File: config.mk
export PLATFORM = ihp-sg13g2
export DESIGN_NAME = serial_add_ctrl
export DESIGN_NICKNAME = d
export VERILOG_FILES = /design/src/rtl/serial_add_pkg.sv /design/src/rtl/full_adder.sv /design/src/rtl/serial_add_ctrl.sv
export SDC_FILE = /design/constraint.sdc
export NUM_CORES = 1
export LEC_CHECK = 0
export BUFFER_PORTS_ARGS = -buffer_cell sg13g2_buf_2
export CAP_MARGIN = 15
export CORE_MARGIN = 25
export CORE_UTILIZATION = 40
export DETAILED_ROUTE_END_ITERATION = 7
export GPL_TIMING_DRIVEN = 0
export PLACE_DENSITY_LB_ADDON = 0.2
export SLEW_MARGIN = 0
export SYNTH_ARGS = -nofsm -noshare
export SYNTH_HDL_FRONTEND = slang
export SYNTH_SLANG_ARGS = --single-unit
File: constraint.sdc
create_clock -name clk -period 1.45 [get_ports clk]
set_clock_uncertainty 0.2 [all_clocks]
set_input_delay 0.2175 -clock clk [delete_from_list [all_inputs] [get_ports clk]]
set_output_delay 0.2175 -clock clk [all_outputs]
set_load 0.01 [all_outputs]
File: src/rtl/serial_add_pkg.sv
// Shared definitions for the bit-serial adder controller.
//   - state_e           : controller state encoding (IDLE/RUN/DONE)
//   - SERIAL_ADD_WIDTH  : default operand/sum width
package serial_add_pkg;

    localparam int unsigned SERIAL_ADD_WIDTH = 8;

    typedef enum logic [1:0] {
        IDLE = 2'd0,
        RUN  = 2'd1,
        DONE = 2'd2
    } state_e;

endpackage : serial_add_pkg

File: src/rtl/full_adder.sv
// Single-bit full adder (combinational).
//   A, B, Cin : addend bits and carry-in
//   Sum, Cout : sum bit and carry-out
module full_adder (
    input  logic A,
    input  logic B,
    input  logic Cin,
    output logic Sum,
    output logic Cout
);

    assign Sum  = A ^ B ^ Cin;
    assign Cout = (A & B) | (A & Cin) | (B & Cin);

endmodule : full_adder

File: src/rtl/serial_add_ctrl.sv
// Bit-serial adder controller: adds two WIDTH-bit operands over WIDTH cycles
// using one full_adder, LSB first, with a registered carry.
// Ports:
//   clk, rst             : clock, synchronous active-high reset
//   in_valid/in_ready    : operand handshake (a, b, cin sampled on accept)
//   out_valid/out_ready  : result handshake (sum, cout held until taken)
//   ovf                  : signed overflow, only when SERIAL_ADD_OVF_EN is defined
// Optional feature macro: SERIAL_ADD_OVF_EN
module serial_add_ctrl
    import serial_add_pkg::*;
#(
    parameter int unsigned WIDTH = SERIAL_ADD_WIDTH
) (
    input  logic             clk,
    input  logic             rst,
    input  logic             in_valid,
    output logic             in_ready,
    input  logic [WIDTH-1:0] a,
    input  logic [WIDTH-1:0] b,
    input  logic             cin,
    output logic             out_valid,
    input  logic             out_ready,
    output logic [WIDTH-1:0] sum,
    output logic             cout
`ifdef SERIAL_ADD_OVF_EN
    ,
    output logic             ovf
`endif
);

    localparam int unsigned CNT_W = (WIDTH > 1) ? $clog2(WIDTH) : 1;

    state_e             state_q;
    logic [WIDTH-1:0]   a_sh_q;
    logic [WIDTH-1:0]   b_sh_q;
    logic [WIDTH-1:0]   sum_sh_q;
    logic               carry_q;
    logic               cout_q;
    logic [CNT_W-1:0]   cnt_q;
`ifdef SERIAL_ADD_OVF_EN
    logic               ovf_q;
`endif

    logic               fa_sum_c;
    logic               fa_cout_c;
    logic               last_c;

    // The one and only adder cell, fed from the shift register LSBs.
    full_adder u_fa (
        .A    (a_sh_q[0]),
        .B    (b_sh_q[0]),
        .Cin  (carry_q),
        .Sum  (fa_sum_c),
        .Cout (fa_cout_c)
    );

    assign last_c = (cnt_q == CNT_W'(WIDTH - 1));

    // Controller FSM and datapath registers.
    // sum_sh_q doubles as the result register: after the final shift it holds
    // the complete sum and is left untouched until the next accept.
    always_ff @(posedge clk) begin
        if (rst) begin
            state_q  <= IDLE;
            a_sh_q   <= '0;
            b_sh_q   <= '0;
            sum_sh_q <= '0;
            carry_q  <= 1'b0;
            cout_q   <= 1'b0;
            cnt_q    <= '0;
`ifdef SERIAL_ADD_OVF_EN
            ovf_q    <= 1'b0;
`endif
        end else begin
            case (state_q)
                IDLE: begin
                    if (in_valid) begin
                        a_sh_q  <= a;
                        b_sh_q  <= b;
                        carry_q <= cin;
                        cnt_q   <= '0;
                        state_q <= RUN;
                    end
                end
                RUN: begin
                    a_sh_q   <= a_sh_q >> 1;
                    b_sh_q   <= b_sh_q >> 1;
                    sum_sh_q <= {fa_sum_c, sum_sh_q[WIDTH-1:1]};
                    carry_q  <= fa_cout_c;
                    cnt_q    <= cnt_q + CNT_W'(1);
                    if (last_c) begin
                        cout_q  <= fa_cout_c;
`ifdef SERIAL_ADD_OVF_EN
                        // carry_q here is the carry into the MSB
                        ovf_q   <= carry_q ^ fa_cout_c;
`endif
                        state_q <= DONE;
                    end
                end
                DONE: begin
                    if (out_ready) begin
                        state_q <= IDLE;
                    end
                end
                default: begin
                    state_q <= IDLE;
                end
            endcase
        end
    end

    // Handshake flags are pure decodes of the state register.
    assign in_ready  = (state_q == IDLE);
    assign out_valid = (state_q == DONE);
    assign sum       = sum_sh_q;
    assign cout      = cout_q;
`ifdef SERIAL_ADD_OVF_EN
    assign ovf       = ovf_q;
`endif

endmodule : serial_add_ctrl

==> reports/metrics.yaml, run 1 <==
outcome:
  status: "finished, final reports clean"
pwr:
  totalPowerFinal_uw: 1850
  ir_drop_v: 0.00231
  internal_power_uw: 1540
  power.share.sequential_pct: 66.1
  switchingPower_uw: 314
  total_leakage_power_uw: 0.220
  sw_frac_of_total_pct: 17.0
  clockPowerShare_pct: 23.4
  p_comb_share_pct: 10.4
  power_density_nw_per_um2: 449
setup_path:
  end_kind: "output pin"
  critPathMaxStageDelay_ps: 190
  crit_buf_inv: 4
  crit_path_start_kind: "flip-flop"
  path_delay_family: "buffers and inverters"
  cp_slowest_cell: "dfrbpq_1"
  cp_common_cell: "buf_2"
  crit_type: "flip-flop to output pin"
  crit_fanout: 8
  critPathArrivalTime_ps: 960
  crit_path_cell_trace: "buf_8 > buf_4 > buf_2 > nor2b_2 > buf_2"
  cp_data_required_time_ps: 1030
  rrSetupSlack_ps: 140
global_routing:
  grt_pass1_wl_mm: 9.84
  grtUsageTotal_pct: 4.60
  grt_overflow: 0
  grt_pass1_vias: 1590
  grt_max_degree: 9
  antenna_found_initial: 0
clocking:
  cts-root-buf: "buf_4"
  tritoncts: "built"
  postCtsSetupRepairBufs: 0
  cts_buffers: 9
  htreeDepth: 3
  cts.sinks: 31
  cts_buffer_depth: 2
  clkSlewWorstSetupHoldPaths_ps: 40
  clk_latency_ps: 220
cells_and_area:
  seqCellArea_um2: 1520
  final_layout_size_suffix_gt1_share_pct: 20.3
  fill_cells: 405
  final_cell_mix: "buf_2 (40), dfrbpq_1 (31), tiehi (31), nand2_1 (30), inv_1 (18)"
  final_common_cell: "buf_2"
  antennaDiodeCount: 0
  multi_input_area_um2: 1290
  nets: 313
  synthToLayoutAreaGrowth_pct: 33.1
  final_util_pct: 56.8
timing:
  setup_violations: 0
  finalHoldViolCount: 0
  timing.hold.ws_ps: 20.7
  rsz0062_at_grt: "no"
  fanout_violations: 0
  slew_violations: 0
  fin_crit_ps: 1370
  worst_slew_pin_slew_ps: 279
  finalCritPeriodShare_pct: 94.8
  setup-tns-final_ps: 0
  timing.slew.headroom_pct: 88.9
  fmax_mhz: 727
routing:
  routed_wl_mm: 6.15
  metal3_length_mm: 2.70
  ant_nets: 0
  drtIter0Drc: 101
  first_pass_iters: 4
  vias: 1547
  wl_per_cell_um: 21.1
  routed-wl-metal4_um: 99
  metal2Wirelength_mm: 3.36
  drc_errors: 0
  via_per_inst: 5.32
die:
  io_pins: 32
  nWellTaps: 0
  die_area_um2: 19100
  die_w_um: 138
  fp.dieH_um: 138
  start_util_pct: 42.7
  core-area_um2: 7260
  rows: 22
synth:
  seq_area_frac_synth_pct: 49.0
  ys_warn_count: 1
  synth_area_um2: 3100
  synthCells: 189
  synth_area_per_cell_um2: 16.4
  synth_seq_cells: 31
  ys_types: 28
placement:
  gp_congestion: 0.504
  dp_hpwl_mm: 4.67
  numPortBuffers: 31
run:
  cap_violations: 0
worst_hold_path:
  hold_path_class: "input port to flip-flop"
==> power by group through the flow <==
stage          registers (uW)  clock network, uW  logic [uW]
6_report                 1230                434         194
5_1_grt                  1230                484         217
4_1_cts                  1230                449         194
3_5_place_dp             1240                  0         166
3_3_place_gp             1240                  0         156
2_1_floorplan            1230                  0         110
==> sequential cells by signal, indices dropped and copies added, names as in the netlist <==
signal   cells
a_sh_q       8
b_sh_q       8
carry_q      1
cnt_q        3
cout         1
state_q      2
sum          8
==> cells by family after synthesis <==
group / after synthesis / share of synthesized area (%)
xor+xnor: 2 / 0.936
buf+inv: 33 / 9.36
compound gates: 37 / 13.6
flops: 31 / 49.0
simple gates: 85 / 26.9
other cells: 1 / 0.234
==> metal layers <==
layer	vias to the layer above	part of all wire, %	GRT usage, %
Metal1	852	-	-
Metal2	673	55	11.8
Metal3	22	44	7.15
Metal4	0	1.6	0
Metal5	-	0	0
==> per-stage QoR <==
| stage | cells | cell area [um2] | worst slack, ps |
|---|---|---|---|
| after floorplan | 219 | 3320 | 411 |
| after global routing | 291 | 4130 | 18.0 |
| after detailed placement | 264 | 3700 | 64.0 |
| after CTS | 291 | 4120 | -2.09 |
| final | 291 | 4130 | 75.3 |
| after global placement | 250 | 3600 | 230 |
==> worst reg2reg max path, stage by stage, from the launching register on <==
cell and delay, ps:
dfrbpq_1 180, buf_8 80, inv_2 30, buf_2 110, nand2_2 120, buf_4 110, buf_1 150, a221oi_1 180
==> path summary, 6_finish.rpt <==
| check | start | end | cells after the start |
|---|---|---|---|
| worst max register to register | state_q[1] | b_sh_q[6] | 7 |
| worst min register to register | sum[0] | sum[0] | 2 |
| worst min-delay path | in_valid | a_sh_q[7] | 3 |
| worst max-delay path | state_q[1] | out_valid | 5 |
==> cell type report <==
type	count	area share, %
clock inverters	1	0.132
plain buffers	15	4.62
clock buffers	9	3.16
repair buffers	62	16.1
multi-input cells	124	31.3
flip-flops and latches	31	36.8
tie cells	31	5.45
inverters	18	2.42
==> what timing repair did <==
| item | in CTS | in global routing |
|---|---|---|
| endpoints found under the hold margin | 17 | 0 |
| hold buffers | 17 | 0 |
| setup endpoints to repair | 1 | 8 |
| pin swaps | 0 | 1 |
| resized for setup | 1 | 4 |
==> cells in the mapped netlist <==
library cell / count / share of area [%]
nand2b_1: 2 / 0.59
buf_4: 3 / 1.4
nand3b_1: 14 / 5.7
dfrbpq_1: 31 / 49
o21ai_1: 7 / 2.0
nand3_1: 5 / 1.5
nand2_1: 30 / 7.0
xnor2_1: 1 / 0.47
a21o_1: 2 / 0.82
tiehi: 1 / 0.23
or4_1: 1 / 0.47
or2_1: 2 / 0.59
inv_1: 17 / 3.0
and4_1: 1 / 0.47
nor2_1: 3 / 0.70
nor3_1: 1 / 0.29
nor2b_1: 7 / 2.0
buf_8: 3 / 2.3
and3_1: 14 / 5.7
buf_1: 3 / 0.70
a221oi_1: 14 / 6.6
a22oi_1: 2 / 0.70
a21oi_1: 12 / 3.5
nand4_1: 4 / 1.4
xor2_1: 1 / 0.47
nand2_2: 1 / 0.35
inv_2: 1 / 0.23
buf_2: 6 / 1.8
Power figures use the tool's default switching activity.
==> inputs of run 2 (changes only) <==
==> constraint.sdc (replaced) <==
create_clock -name clk -period 1.45 [get_ports clk]
set_clock_uncertainty 0.2 [all_clocks]
set_input_delay 0.29 -clock clk [delete_from_list [all_inputs] [get_ports clk]]
set_output_delay 0.29 -clock clk [all_outputs]
set_load 0.01 [all_outputs]
==> reports/metrics.yaml, run 2 (synthesized netlist as in run 1, its figures left out) <==
outcome:
  status: "finished, final reports clean"  # unchanged
pwr:
  totalPowerFinal_uw: 1830  # was 1850 uW
  ir_drop_v: 0.00265  # was 0.00231 V
  total_leakage_power_uw: 0.227  # was 0.220 uW
  power_density_nw_per_um2: 470  # was 449 nW/um2
setup_path:
  end_kind: "output pin"  # unchanged
  cp_data_required_time_ps: 960  # was 1030 ps
  path_depth: 5  # unchanged
  crit_type: "flip-flop to output pin"  # unchanged
  crit_buf_inv: 4  # unchanged
  critPathMaxStageDelay_ps: 190  # about the same
  crit_fanout: 8  # unchanged
  crit_path_start_kind: "flip-flop"  # unchanged
  cp_slowest_cell: "dfrbpq_1"  # unchanged
  cp_common_cell: "buf_8"  # was buf_2
  rrSetupSlack_ps: 150  # was 140 ps
  path_delay_family: "buffers and inverters"  # unchanged
  reg2reg_depth: 7  # unchanged
  crit_path_cell_trace: "buf_8 > buf_4 > buf_8 > nor2b_2 > buf_2"  # was buf_8 > buf_4 > buf_2 > nor2b_2 > buf_2
  critPathArrivalTime_ps: 890  # was 960 ps
routing:
  wl_per_cell_um: 22.0  # was 21.1 um
  drtIter0Drc: 85  # was 101
  routed_wl_mm: 6.10  # was 6.15 mm
  via_per_inst: 5.46  # was 5.32
  first_pass_iters: 4  # unchanged
  ant_nets: 0  # unchanged
  drc_errors: 0  # unchanged
  vias: 1512  # was 1,547
die:
  rows: 22  # unchanged
  nWellTaps: 0  # unchanged
  die_w_um: 138  # unchanged
  die_area_um2: 19100  # unchanged
  fp.dieH_um: 138  # unchanged
  io_pins: 32  # unchanged
  start_util_pct: 42.7  # unchanged
  core-area_um2: 7260  # unchanged
timing:
  setup_violations: 0  # unchanged
  rsz0062_at_grt: "no"  # unchanged
  setup_ws_ps: 72.1  # was 75.3 ps
  fin_crit_ps: 1380  # was 1370 ps
  finalCritPeriodShare_pct: 95.0  # was 94.8%
  timing.hold.ws_ps: 39.6  # was 20.7 ps
  setup-tns-final_ps: 0  # unchanged
  worst_slew_pin_slew_ps: 277  # was 279 ps
  fanout_violations: 0  # unchanged
  slew_violations: 0  # unchanged
  finalHoldViolCount: 0  # unchanged
  timing.slew.headroom_pct: 89.0  # was 88.9%
  fmax_mhz: 726  # was 727 MHz
cells_and_area:
  final_layout_size_suffix_gt1_share_pct: 21.7  # was 20.3%
  antennaDiodeCount: 0  # unchanged
  nets: 299  # was 313
  synthToLayoutAreaGrowth_pct: 25.4  # was 33.1%
  final_cell_mix: "buf_2 (39), tiehi (31), nand2_1 (30), dfrbpq_1 (30), inv_1 (18)"  # was buf_2 (40), dfrbpq_1 (31), tiehi (31), nand2_1 (30), inv_1 (18)
  final_common_cell: "buf_2"  # unchanged
clocking:
  cts_buffer_depth: 2  # unchanged
  cts-root-buf: "buf_4"  # unchanged
  tritoncts: "built"  # unchanged
  cts_buffers: 9  # unchanged
  clkSlewWorstSetupHoldPaths_ps: 40  # about the same
  cts.sinks: 31  # unchanged
  htreeDepth: 3  # unchanged
  clk_latency_ps: 220  # about the same
global_routing:
  grt_overflow: 0  # unchanged
  grt_pass1_vias: 1510  # was 1,590
  grtUsageTotal_pct: 4.51  # was 4.60%
  grt_pass1_wl_mm: 9.53  # was 9.84 mm
  antenna_found_initial: 0  # unchanged
  grt_max_degree: 9  # unchanged
placement:
  dp_hpwl_mm: 4.67  # unchanged
  dp_worst_setup_slack_ps: -8.55  # was 64.0 ps
  gp_congestion: 0.504  # unchanged
  numPortBuffers: 31  # unchanged
worst_hold_path:
  holdPathStages: 3  # unchanged
  hold_path_class: "input port to flip-flop"  # unchanged
run:
  cap_violations: 0  # unchanged
run 2: changes by cell type in the layout (fill, tap and decap cells not counted), sizes merged:
cell	delta
dlygate4sd3	-17
buf	+3
run 2: worst reg2reg max path, stage delays in order (launching register included):
cell and delay (ps):
dfrbpq_1 180, buf_8 80, inv_2 30, buf_2 110
nand2_2 120, buf_4 110, buf_1 140, a221oi_1 180
run 2: what timing repair did:
action,in CTS,in global routing
endpoints found under the setup margin,2,8
hold buffers,0,0
pin swaps,0,2
cloned,0,0
setup buffers,0,3
gates resized for setup,5,3
run 2: worst paths after layout:
kind                to       start
max          out_valid  state_q[1]
min          b_sh_q[2]        b[2]
max reg2reg  b_sh_q[6]  state_q[1]
min reg2reg     sum[0]      sum[0]
run 2: layer usage:
layer	wire length (um)	track usage [%]	vias to the layer above
Metal1	-	-	825
Metal2	3200	11.5	646
Metal3	2680	7.01	36
Metal4	148	0	5
Metal5	73	0	-
run 2: final cells by class:
type                            instances  area, um2
Buffer                                 15        191
Clock buffer                            9        131
Clock inverter                          1       5.44
Fill cell                             433       3380
Inverter                               18       99.8
Multi-Input combinational cell        124       1290
Sequential cell                        31       1520
Tie cell                               31        225
Timing Repair Buffer                   48        425
run 2: stage by stage:
| step | instance area (um2) | utilization [%] | instances |
|---|---|---|---|
| final | 3890 | 53.5 | 277 |
| after global routing | 3890 | 53.5 | 277 |
| after CTS | 3850 | 53.0 | 274 |
| after detailed placement | 3700 | 50.9 | 264 |
| after global placement | 3600 | 49.6 | 250 |
| after floorplan | 3320 | - | 219 |
run 2: power breakdown:
group,switching (uW),internal (uW)
sequential,18.5,1210
clock,205,228
combinational,87.2,80.1
total,311,1520
